<file path="config.mk">
export PLATFORM = asap7
export DESIGN_NAME = stream_test_engine
export DESIGN_NICKNAME = d
export VERILOG_FILES = /design/src/rtl/stream_test_pkg.sv /design/src/rtl/stream_test_fifo.sv /design/src/rtl/stream_test_engine.sv
export SDC_FILE = /design/constraint.sdc
export NUM_CORES = 1
export LEC_CHECK = 0
export ABC_CLOCK_PERIOD_IN_PS = 315
export BUFFER_PORTS_ARGS = -buffer_cell BUFx4_ASAP7_75t_R
export CAP_MARGIN = 20
export CELL_PAD_IN_SITES_DETAIL_PLACEMENT = 1
export CELL_PAD_IN_SITES_GLOBAL_PLACEMENT = 1
export CORE_ASPECT_RATIO = 1.1
export CORE_MARGIN = 1.2
export CORE_UTILIZATION = 40
export CORNER = BC
export DETAILED_ROUTE_END_ITERATION = 8
export PLACE_DENSITY_LB_ADDON = 0.1
export RECOVER_POWER = 25
export SLEW_MARGIN = 15
export SYNTH_ARGS = -nofsm -noshare
export SYNTH_HDL_FRONTEND = slang
export SYNTH_HIERARCHICAL = 1
export SYNTH_MINIMUM_KEEP_SIZE = 0
export SYNTH_SLANG_ARGS = --single-unit
</file>
<file path="constraint.sdc">
# times in ps, capacitances in fF
create_clock -name clk_i -period 315 [get_ports clk_i]
set_input_delay 15.75 -clock clk_i [delete_from_list [all_inputs] [get_ports clk_i]]
set_output_delay 15.75 -clock clk_i [all_outputs]
set_load 2 [all_outputs]
</file>
<file path="src/rtl/stream_test_pkg.sv">
// Shared encodings for the stream test engine: run modes and FSM states.
package stream_test_pkg;

    localparam logic [1:0] MODE_LOOPBACK  = 2'd0;
    localparam logic [1:0] MODE_GEN       = 2'd1;
    localparam logic [1:0] MODE_CHECK     = 2'd2;
    localparam logic [1:0] MODE_GEN_CHECK = 2'd3;

    typedef enum logic [1:0] {
        StIdle,
        StRun,
        StDrain
    } state_e;

endpackage

</file>
<file path="src/rtl/stream_test_fifo.sv">
// First-word-fall-through synchronous FIFO with flush and occupancy output.
module stream_test_fifo #(
    parameter int unsigned DATA_W = 32,
    parameter int unsigned DEPTH  = 8,
    localparam int unsigned AW    = $clog2(DEPTH),
    localparam int unsigned LVL_W = AW + 1
) (
    input  logic              clk_i,
    input  logic              rst_ni,
    input  logic              flush_i,
    input  logic              push_i,
    input  logic [DATA_W-1:0] wdata_i,
    input  logic              pop_i,
    output logic [DATA_W-1:0] rdata_o,
    output logic              full_o,
    output logic              empty_o,
    output logic [LVL_W-1:0]  level_o
);

    localparam logic [AW-1:0]    PtrOne = AW'(1);
    localparam logic [LVL_W-1:0] LvlOne = LVL_W'(1);

    logic [DATA_W-1:0] mem_q [DEPTH];
    logic [AW-1:0]     wptr_q, rptr_q;
    logic [LVL_W-1:0]  level_q;
    logic              do_push, do_pop;

    assign full_o  = (level_q == LVL_W'(DEPTH));
    assign empty_o = (level_q == '0);
    assign level_o = level_q;
    assign rdata_o = mem_q[rptr_q];
    assign do_push = push_i & ~full_o;
    assign do_pop  = pop_i & ~empty_o;

    always_ff @(posedge clk_i or negedge rst_ni) begin
        if (!rst_ni) begin
            wptr_q  <= '0;
            rptr_q  <= '0;
            level_q <= '0;
        end else if (flush_i) begin
            wptr_q  <= '0;
            rptr_q  <= '0;
            level_q <= '0;
        end else begin
            if (do_push) wptr_q <= wptr_q + PtrOne;
            if (do_pop)  rptr_q <= rptr_q + PtrOne;
            // Simultaneous push and pop leave the level unchanged
            if (do_push && !do_pop) level_q <= level_q + LvlOne;
            else if (!do_push && do_pop) level_q <= level_q - LvlOne;
        end
    end

    always_ff @(posedge clk_i) begin
        if (do_push && !flush_i) mem_q[wptr_q] <= wdata_i;
    end

endmodule

</file>
<file path="src/rtl/stream_test_engine.sv">
// Traffic engine between FT245 user FIFOs: loopback, pattern generator and checker.
module stream_test_engine
    import stream_test_pkg::*;
#(
    parameter int unsigned DATA_W = 32,
    parameter int unsigned DEPTH  = 8,
    parameter int unsigned CNT_W  = 32,
    localparam int unsigned LVL_W = $clog2(DEPTH) + 1
) (
    input  logic              clk_i,
    input  logic              rst_ni,
    input  logic [1:0]        mode_i,
    input  logic              enable_i,
    input  logic              clear_i,
    input  logic              rx_valid_i,
    input  logic [DATA_W-1:0] rx_data_i,
    output logic              rx_read_o,
    input  logic              tx_ready_i,
    output logic              tx_write_o,
    output logic [DATA_W-1:0] tx_data_o,
    output logic              busy_o,
    output logic [CNT_W-1:0]  word_count_o,
    output logic [CNT_W-1:0]  err_count_o,
    output logic              err_flag_o,
    output logic [LVL_W-1:0]  level_o
);

    localparam logic [DATA_W-1:0] DataOne = DATA_W'(1);
    localparam logic [CNT_W-1:0]  CntOne  = CNT_W'(1);
    localparam logic [LVL_W-1:0]  LvlOne  = LVL_W'(1);

    state_e            state_q;
    logic [1:0]        active_mode_q;
    logic [DATA_W-1:0] gen_q, exp_q;
    logic [CNT_W-1:0]  word_cnt_q, err_cnt_q;
    logic              err_flag_q;

    logic              fifo_full, fifo_empty;
    logic [DATA_W-1:0] fifo_head;
    logic [LVL_W-1:0]  fifo_level;
    logic              is_run, is_drain, lb_mode, gen_mode, chk_mode;
    logic              lb_push, lb_pop, chk_pop, mismatch;

    always_comb begin
        is_run     = (state_q == StRun);
        is_drain   = (state_q == StDrain);
        lb_mode    = (active_mode_q == MODE_LOOPBACK);
        gen_mode   = (active_mode_q == MODE_GEN) || (active_mode_q == MODE_GEN_CHECK);
        chk_mode   = (active_mode_q == MODE_CHECK) || (active_mode_q == MODE_GEN_CHECK);
        rx_read_o  = 1'b0;
        tx_write_o = 1'b0;
        if (!clear_i) begin
            if (lb_mode) begin
                // Never pop RX into a full buffer, even when TX pops this cycle
                rx_read_o  = is_run & rx_valid_i & ~fifo_full;
                tx_write_o = (is_run | is_drain) & ~fifo_empty & tx_ready_i;
            end else begin
                rx_read_o  = is_run & rx_valid_i & chk_mode;
                tx_write_o = is_run & tx_ready_i & gen_mode;
            end
        end
        lb_push  = lb_mode & rx_read_o;
        lb_pop   = lb_mode & tx_write_o;
        chk_pop  = chk_mode & rx_read_o;
        mismatch = chk_pop & (rx_data_i != exp_q);
    end

    assign tx_data_o    = lb_mode ? fifo_head : gen_q;
    assign busy_o       = (state_q != StIdle);
    assign word_count_o = word_cnt_q;
    assign err_count_o  = err_cnt_q;
    assign err_flag_o   = err_flag_q;
    assign level_o      = fifo_level;

    stream_test_fifo #(
        .DATA_W(DATA_W),
        .DEPTH (DEPTH)
    ) u_fifo (
        .clk_i  (clk_i),
        .rst_ni (rst_ni),
        .flush_i(clear_i),
        .push_i (lb_push),
        .wdata_i(rx_data_i),
        .pop_i  (lb_pop),
        .rdata_o(fifo_head),
        .full_o (fifo_full),
        .empty_o(fifo_empty),
        .level_o(fifo_level)
    );

    always_ff @(posedge clk_i or negedge rst_ni) begin
        if (!rst_ni) begin
            state_q       <= StIdle;
            active_mode_q <= MODE_LOOPBACK;
            gen_q         <= '0;
            exp_q         <= '0;
            word_cnt_q    <= '0;
            err_cnt_q     <= '0;
            err_flag_q    <= 1'b0;
        end else if (clear_i) begin
            state_q    <= StIdle;
            gen_q      <= '0;
            exp_q      <= '0;
            word_cnt_q <= '0;
            err_cnt_q  <= '0;
            err_flag_q <= 1'b0;
        end else begin
            unique case (state_q)
                StIdle: begin
                    if (enable_i) begin
                        state_q       <= StRun;
                        active_mode_q <= mode_i;
                    end
                end
                StRun: begin
                    // A word pushed on the exit cycle still has to be drained
                    if (!enable_i) begin
                        state_q <= (lb_mode && (!fifo_empty || lb_push)) ? StDrain : StIdle;
                    end
                end
                StDrain: begin
                    if (fifo_empty || (fifo_level == LvlOne && lb_pop)) state_q <= StIdle;
                end
                default: state_q <= StIdle;
            endcase

            if (tx_write_o) word_cnt_q <= word_cnt_q + CntOne;
            if (tx_write_o && gen_mode) gen_q <= gen_q + DataOne;
            // Resync on every popped word so a dropped word costs a single error
            if (chk_pop) exp_q <= rx_data_i + DataOne;
            if (mismatch) begin
                err_flag_q <= 1'b1;
                if (err_cnt_q != '1) err_cnt_q <= err_cnt_q + CntOne;
            end
        end
    end

endmodule

</file>
==> impl_metrics.tcl, run 1 <==
set metrics [dict create \
    p_leak_nw 237.8 \
    clock_skew_ps 10.21 \
    root_buffer "BUFx8" \
    cp.arrival_ps 304 \
    reg2reg_slack_ps 5 \
    design_area_um2 358.0 \
    grt_pass1_vias 20884 \
    hold_viol_final 0 \
    critical_path.max_fanout 6 \
    clk_pin_slew_worst_paths_ps 23 \
    relSlewSlack_pct 27.64 \
    die_h_um 31.64 \
    drv_cap 0 \
    r2r-end "u_fifo/mem_q[7][14]" \
    cts_tree "done" \
    insertion_delay_ps 74 \
    yosysSeqAreaShare_pct 41.46 \
    gp_routability_congestion 0.5459 \
    cp_data_required_time_ps 299 \
    ys_warn_count 33 \
    cts-buffers-inserted 22 \
    drive_above_1_share_pct 34.88 \
    rsz0062_at_grt "yes" \
    holdCritPathClass "primary input to flip-flop" \
    remaining_drc_errors 0 \
    min_period_ps 320.0 \
    drt_first_iter_violations 460 \
    critPathMaxStageDelay_ps 50 \
    num-fill-cells 4909 \
    drv_slew 0 \
    cp_common_cell "BUFx12f" \
    cp_cell_sequence "BUFx3 -> BUFx12f -> BUFx12f -> NAND2x1 -> OA211x2 -> OR3x1 -> OA21x2 -> AND3x1 -> AO21x1 -> BUFx4f" \
    slowest_stage "DFFASRHQNx1" \
    synth_cell_types 41 \
    first_pass_iters 4 \
    crit_start "u_fifo/rptr_q[1]" \
    coreArea_um2 766.0 \
    synth_top_area_share_pct 24.02 \
    cts.sinks 399 \
    cts_max_level 1 \
    cts_buffer_depth 3 \
    syn_inst 2343 \
    rr_worst_depth 10 \
    post_synth.cell_area_avg_um2 0.1327 \
    outcome "complete, but fails checks" \
    reg2reg_from "u_fifo/level_o[0]" \
    die_w_um 28.98 \
    core.rowCount 107 \
    total_power_mw 4.071 \
    power_density_mw_per_mm2 11370 \
    grt_max_degree 90 \
    fin_nets 2759 \
    pin_count 144 \
    failed_checks "negative setup slack" \
    via_count 22140 \
    start_kind "flip-flop" \
    dpl_cell_area_um2 333.3 \
    grt_overflow 0 \
    ir_worst_vdd_v 0.006817 \
    critPathKind "flip-flop to primary output" \
    die-area_um2 916.7 \
    yosysTopAreaCell "DFFHQNx1" \
    setup_slack_ps -5.040 \
    syn_area_um2 310.8 \
    yosys_register_bits 399 \
    grt_pass1_wl_mm 12.11 \
    wl_per_cell_um 2.741 \
    wl_mm 8.232 \
    routed_via_density 7.373 \
    finalCritPeriodShare_pct 101.6 \
    timing.fmax_ghz 3.125 \
    report.final.setup_viol 12 \
    area_growth_pct 15.18 \
    n_antenna_cell 0 \
    dpl.hpwl_mm 5.431 \
    min_from "rx_data_i[3]" \
    start_util_pct 40.58 \
    grt_usage_pct 10.39 \
    worst_slew_pin_slew_ps 231.6 \
    ys_top_cells_by_area "DFFHQNx1 (24%), DFFASRHQNx1 (17%), NAND2x1 (7.7%), OA21x2 (6.3%), NOR2x1 (5.8%)" \
    endpoint_kind "primary output" \
    ant_nets 0 \
    io_buffer_count 143 \
    crit_path_end "tx_data_o[18]" \
]
-- where the power goes --
part,internal (mW),switching [mW]
combinational,0.444,0.350
clock,0.807,0.699
sequential,1.71,0.0589
-- how the worst min path moves through the flow --
stage | end | cells past startpoint
after detailed placement | state_q[0] | 2
after global routing | u_fifo/mem_q[3][3] | 4
after floorplan | active_mode_q[0] | 0
after CTS | u_fifo/mem_q[1][3] | 4
after global placement | err_count_o[13] | 1
final | u_fifo/mem_q[7][3] | 4
-- critical path: cells and delay by family, from the launching register on --
family,cells,cell delay (ps)
AOI/OAI and AO/OA,3,61
buffers and inverters,4,69
DFF,1,50
and+or+nand+nor,3,43
-- state kept, by name (all words and copies together) (netlist names) --
register and flops:
active_mode_q 2, err_count_o 32, err_flag_o 1, exp_q 32, gen_q 32, state_q 2
u_fifo/level_o 4, u_fifo/mem_q 256, u_fifo/rptr_q 3, u_fifo/wptr_q 3, word_count_o 32
-- cell usage after synthesis (all sizes together) --
| master | number |
|---|---|
| AND2 | 45 |
| AND3 | 85 |
| AND4 | 24 |
| AND5 | 19 |
| AO21 | 237 |
| AO211 | 1 |
| AO32 | 5 |
| AOI21 | 9 |
| AOI211 | 3 |
| AOI221 | 6 |
| BUF | 158 |
| DFFASRHQN | 143 |
| DFFHQN | 256 |
| INV | 225 |
| NAND2 | 275 |
| NAND3 | 4 |
| NOR2 | 206 |
| NOR3 | 5 |
| OA21 | 191 |
| OA211 | 108 |
| OA31 | 1 |
| OAI21 | 42 |
| OAI22 | 3 |
| OR2 | 16 |
| OR3 | 113 |
| OR4 | 38 |
| OR5 | 23 |
| TIEHI | 2 |
| XNOR2 | 90 |
| XOR2 | 10 |
-- area by class of cell --
type	count	area, um^2	share of cell area (%)
multi-input combinational	1559	158.1	44.15
sequential	399	128.9	36.00
timing repair buffer	369	37.70	10.53
inverter	225	9.885	2.761
clock buffer	36	9.098	2.541
tap	268	7.815	2.183
tie	143	6.255	1.747
clock inverter	4	0.3062	0.08553
-- stage by stage --
| step | hold slack, ps | utilization, % | setup WS, ps | setup TNS, ps | instances |
|---|---|---|---|---|---|
| detailed placement | 36.71 | 43.51 | 14.75 | 0 | 2820 |
| global route | 0.5833 | 46.73 | -13.48 | -167.9 | 3003 |
| CTS | 0.06403 | 46.28 | -5.030 | -28.84 | 2982 |
| global placement | 36.58 | 43.51 | 19.59 | 0 | 2820 |
| finish | 1.282 | 46.73 | -5.040 | -22.86 | 3003 |
| floorplan | -1.154 | - | 27.20 | 0 | 2484 |
-- metal layers --
metal	wire length, um	share of wire [%]	GRT usage (%)
M7	0	0	0
M6	0	0	0
M3	4279	52	22.88
M5	102	1.2	1.071
M2	3404	41	24.75
M4	445	5.4	1.290
-- cell usage in the layout, fill, tap and decap left out, types with 15 or more instances in the layout --
cell / count
DFFHQNx1: 256
AO21x2: 57
OR5x1: 19
BUFx4f: 26
INVx1: 223
BUFx3: 66
AND2x2: 44
OR3x1: 112
AND3x1: 84
XNOR2x2: 88
TIEHIx1: 143
BUFx4: 123
OAI21x1: 42
NOR2x1: 205
BUFx6f: 35
BUFx2: 111
OR2x2: 16
BUFx16f: 21
AND4x1: 22
NAND2x1: 263
AO21x1: 180
OR4x1: 38
OA21x2: 191
DFFASRHQNx1: 143
AND5x1: 15
OA211x2: 108
-- logic make-up after synthesis --
logic type,Yosys count,synth area share [%]
simple gates,853,25.09
compound gates,606,20.21
flops,399,41.46
buf+inv,383,8.050
xor+xnor,100,5.169
other cells,2,0.02815
-- what timing repair did --
item	in CTS	in global routing
endpoints found under the hold margin	361	0
pin swaps	7	25
setup endpoints to repair	34	36
cloned	6	9
gates resized for setup	57	50
hold buffers	105	0
setup buffers	11	12
(Power assumes the default switching activity.)
==> run 2: changes to the inputs <==
CORE_MARGIN = 1   (was 1.2)
==> impl_metrics.tcl, run 2 (synthesized netlist as in run 1, its figures left out) <==
set metrics [dict create \
    ir_worst_vdd_v 0.005023 \
    grt_usage_pct 10.51 \
    critPathKind "flip-flop to primary output" \
    critical_path.max_fanout 7 \
    core.rowCount 107 \
    drv_slew 0 \
    cts_tree "done" \
    die_w_um 28.58 \
    holdCritPathClass "primary input to flip-flop" \
    drt_first_iter_violations 362 \
    reg2reg_from "u_fifo/level_o[0]" \
    ant_nets 0 \
    via_count 22378 \
    dpl.hpwl_mm 5.290 \
    seqPwrFrac_pct 43.3 \
    p_leak_nw 243.9 \
    min_from "rx_data_i[28]" \
    clock_skew_ps 8.396 \
    hold_path_depth 5 \
    insertion_delay_ps 75 \
    grt_pass1_vias 20689 \
    regMostFlops "u_fifo/mem_q" \
    first_pass_iters 3 \
    start_util_pct 40.58 \
    mostFrequentLayoutCells "NAND2x1 (268), DFFHQNx1 (256), INVx1 (223)" \
    grt_pass1_wl_mm 11.93 \
    die_h_um 31.24 \
    cts-buffers-inserted 23 \
    min_period_ps 314.9 \
    relSlewSlack_pct 52.43 \
    endpoint_kind "primary output" \
    drv_cap 0 \
    hold_viol_final 0 \
    grt_overflow 0 \
    comb_power_share_pct 19.4 \
    cts_max_level 1 \
    power_density_mw_per_mm2 11310 \
    cp_data_required_time_ps 299 \
    routed_via_density 7.385 \
    outcome "complete, no violations" \
    dpl_cell_area_um2 332.9 \
    reg2reg_slack_ps 2 \
    die-area_um2 892.7 \
    gp_routability_congestion 0.5490 \
    io_buffer_count 143 \
    n_antenna_cell 0 \
    grt_max_degree 90 \
    root_buffer "BUFx8" \
    rsz0062_at_grt "yes" \
    worstHoldEndpoint "exp_q[29]" \
    pwr-share-clk_pct 37.2 \
    cts.sinks 399 \
    rr_worst_depth 11 \
    design_area_um2 361.6 \
    start_kind "flip-flop" \
    p_switching_mw 1.145 \
    p_int_mw 2.944 \
    wl_per_cell_um 2.743 \
    switching_share_pct 28.00 \
    cp.arrival_ps 299 \
    cts_buffer_depth 3 \
    drive_above_1_share_pct 35.48 \
    r2r-end "u_fifo/mem_q[3][11]" \
    fin_util_pct 47.21 \
    fin_nets 2785 \
    remaining_drc_errors 0 \
    clk_pin_slew_worst_paths_ps 15 \
    finalCritPeriodShare_pct 99.97 \
    wl_mm 8.311 \
    layout_commonest_cell "NAND2x1" \
    coreArea_um2 766.0 \
    area_growth_pct 16.35 \
    report.final.setup_viol 0 \
    setup_tns_ps 0 \
    crit_start "u_fifo/rptr_q[1]" \
    worst_slew_pin_slew_ps 152.2 \
    largest_reg_flops 256 \
    pin_count 144 \
    timing.fmax_ghz 3.176 \
]
run 2: cell types whose count changed in the layout (fill, tap and decap cells not counted), sizes merged:
cell and change:
BUF +21, CKINVDC +1, INV +5
run 2: power by group through the flow:
stage                     registers (mW)  logic (mW)  clock network [mW]
final                               1.77       0.795                1.52
after global routing                1.77       0.826                1.59
after CTS                           1.77       0.780                1.54
after detailed placement            1.83       0.743                   0
after global placement              1.83       0.740                   0
after floorplan                     1.82       0.539                   0
run 2: worst max path at each step:
stage	depth (start not counted)	slack, ps	to
final	10	0.09	tx_data_o[19]
after global routing	10	-10	tx_data_o[3]
after CTS	8	-0.5	tx_data_o[14]
after detailed placement	11	17	u_fifo/mem_q[4][11]
after global placement	11	19	u_fifo/mem_q[0][24]
after floorplan	11	27	u_fifo/mem_q[6][10]
run 2: stage by stage:
| stage | worst slack, ps | power, mW | instances | hold slack (ps) |
|---|---|---|---|---|
| 4_1_cts | -0.5189 | 4.094 | 2983 | 0.05385 |
| 3_5_place_dp | 16.50 | 2.569 | 2817 | 37.07 |
| 6_report | 0.09462 | 4.089 | 3030 | 3.287 |
| 5_1_grt | -9.631 | 4.191 | 3030 | 0.3108 |
| 2_1_floorplan | 27.20 | 2.359 | 2484 | -1.154 |
| 3_3_place_gp | 19.23 | 2.566 | 2817 | 36.92 |
run 2: cell type report:
type | instances | area [um^2]
clock buffers | 32 | 8.486
clock inverters | 10 | 1.239
fillers | 4946 | 404.3
inverters | 225 | 9.900
multi-input cells | 1559 | 158.0
flip-flops and latches | 399 | 128.9
well taps | 268 | 7.815
tie cells | 143 | 6.255
repair buffers | 394 | 41.04
run 2: critical path, stage by stage (launching register included):
cell	delay [ps]
DFFASRHQNx1	52
BUFx10	25
BUFx6f	16
BUFx16f	15
NAND2x1	5
OA211x2	25
OR3x1	20
OA21x2	14
AND3x1	13
AO21x1	18
BUFx4f	15
run 2: timing repair:
item / CTS / global route
setup buffers: 6 / 27
pin swaps: 0 / 17
endpoints found under the hold margin: 364 / 0
hold buffers: 117 / 0
cloned: 1 / 18
resized for setup: 15 / 92
endpoints found under the setup margin: 33 / 39
run 2: metal layers:
| layer | track usage [%] | wire (um) | part of all wire (%) |
|---|---|---|---|
| M2 | 25.07 | 3501 | 42 |
| M3 | 23.08 | 4290 | 52 |
| M4 | 1.256 | 404 | 4.9 |
| M5 | 1.189 | 114 | 1.4 |
| M6 | 0 | 0 | 0 |
| M7 | 0 | 0 | 0 |
==> run 3: changes to the inputs <==
ABC_CLOCK_PERIOD_IN_PS = 291   (was 315)
CTS_CLUSTER_DIAMETER = 30   (was unset)
clock period = 291 ps   (was 315 ps; I/O delays follow)
==> impl_metrics.tcl, run 3 (synthesized netlist as in run 1, its figures left out) <==
set metrics [dict create \
    fin_nets 2828 \
    cts.sinks 399 \
    layout_commonest_cell "NAND2x1" \
    wl_mm 8.542 \
    outcome "complete, but fails checks" \
    die_w_um 28.58 \
    coreArea_um2 766.0 \
    regMostFlops "u_fifo/mem_q" \
    pwr-share-clk_pct 36.6 \
    failed_checks "negative setup slack" \
    largest_reg_flops 256 \
    remaining_drc_errors 0 \
    total_power_mw 4.400 \
    routed_via_density 7.411 \
    switching_share_pct 27.97 \
    hold_viol_final 0 \
    gp_routability_congestion 0.5486 \
    p_leak_nw 258.3 \
    ir_worst_vdd_v 0.005658 \
    root_buffer "BUFx8" \
    reg2reg_slack_ps 2 \
    finalCritPeriodShare_pct 106.5 \
    area_growth_pct 18.72 \
    drive_above_1_share_pct 36.72 \
    p_int_mw 3.169 \
    via_count 22774 \
    grt_usage_pct 11.14 \
    drv_cap 0 \
    drt_first_iter_violations 496 \
    worst_slew_pin_slew_ps 233.3 \
    die-area_um2 892.7 \
    cp_data_required_time_ps 276 \
    fin_util_pct 48.17 \
    setup_slack_ps -18.99 \
    mostFrequentLayoutCells "NAND2x1 (261), DFFHQNx1 (256), INVx1 (223)" \
    place_ws_ps 9.132 \
    start_kind "flip-flop" \
    drv_slew 0 \
    endpoint_kind "primary output" \
    clk_pin_slew_worst_paths_ps 20 \
    rsz0062_at_grt "yes" \
    holdCritPathClass "primary input to flip-flop" \
    io_buffer_count 143 \
    min_period_ps 310.0 \
    num-fill-cells 4975 \
    power_density_mw_per_mm2 11920 \
    timing.fmax_ghz 3.226 \
    n_antenna_cell 0 \
    cp.arrival_ps 295 \
    first_pass_iters 4 \
    p_switching_mw 1.231 \
    pin_count 144 \
    cts-buffers-inserted 23 \
    die_h_um 31.24 \
    grt_max_degree 90 \
    start_util_pct 40.58 \
    dpl.hpwl_mm 5.435 \
    ant_nets 0 \
    seqPwrFrac_pct 43.6 \
    cts_buffer_depth 3 \
    cts_max_level 1 \
    grt_pass1_vias 21529 \
    grt_overflow 0 \
    report.final.setup_viol 32 \
    insertion_delay_ps 75 \
    critPathKind "flip-flop to primary output" \
    critical_path.max_fanout 7 \
    grt_pass1_wl_mm 12.55 \
    relSlewSlack_pct 27.10 \
    core.rowCount 107 \
    cts_tree "done" \
    comb_power_share_pct 19.8 \
    wl_per_cell_um 2.780 \
    clock_skew_ps 8.713 \
]
## run 3: path summary, 6_finish.rpt
| kind | endpoint | depth (start not counted) | from |
|---|---|---|---|
| worst max-delay path | tx_data_o[28] | 10 | u_fifo/rptr_q[1] |
| worst min register to register | exp_q[24] | 1 | exp_q[24] |
| max in group asynchronous | err_count_o[1] | 6 | rst_ni |
| min in group asynchronous | err_count_o[17] | 5 | rst_ni |
| worst max register to register | u_fifo/mem_q[5][10] | 12 | u_fifo/level_o[1] |
| worst min-delay path | u_fifo/mem_q[1][23] | 4 | rx_data_i[23] |
## run 3: stage by stage
stage	TNS [ps]	instances	area (um^2)	hold slack (ps)
floorplan	0	2484	317.0	-2.354
global placement	0	2849	337.3	28.99
detailed placement	0	2849	337.3	26.22
CTS	-434.9	3059	366.1	0.9737
global route	-848.9	3073	369.0	2.986
finish	-452.9	3073	369.0	4.154
## run 3: area by class of cell
cell class	instances	area, um^2	share of cell area, %
repair buffers	437	48.41	13.12
inverters	225	9.929	2.691
multi-input cells	1559	158.4	42.92
clock buffers	34	8.384	2.272
tie cells	143	6.255	1.695
clock inverters	8	0.9914	0.2687
flip-flops and latches	399	128.9	34.92
well taps	268	7.815	2.118
## run 3: layer usage
layer	GRT usage, %	part of all wire (%)	vias up	wire length, um
M1	-	-	8603	-
M2	26.55	42	13195	3573
M3	24.55	52	883	4415
M4	1.328	5.2	93	445
M5	1.175	1.3	0	107
M6	0	0	0	0
M7	0	0	-	0
## run 3: power by group through the flow
stage | Clock [mW] | Combinational (mW) | Sequential (mW)
finish | 1.61 | 0.872 | 1.92
global route | 1.68 | 0.906 | 1.92
CTS | 1.62 | 0.866 | 1.92
detailed placement | 0 | 0.811 | 1.98
global placement | 0 | 0.807 | 1.98
floorplan | 0 | 0.583 | 1.97
## run 3: worst max-delay path, stage by stage (launching register included)
cell and delay [ps]:
DFFASRHQNx1 44, BUFx6f 17, BUFx12f 15, BUFx12f 15, BUFx16f 20, NAND2x1 6
OA211x2 26, OR3x1 20, OA21x2 16, AO21x1 20, BUFx4f 15
## run 3: repair_timing
item | 4_1_cts | 5_1_grt
setup buffers | 31 | 11
endpoints found under the setup margin | 33 | 121
resized for setup | 109 | 47
pin swaps | 22 | 17
hold buffers | 116 | 0
gates cloned | 22 | 6
endpoints found under the hold margin | 400 | 0
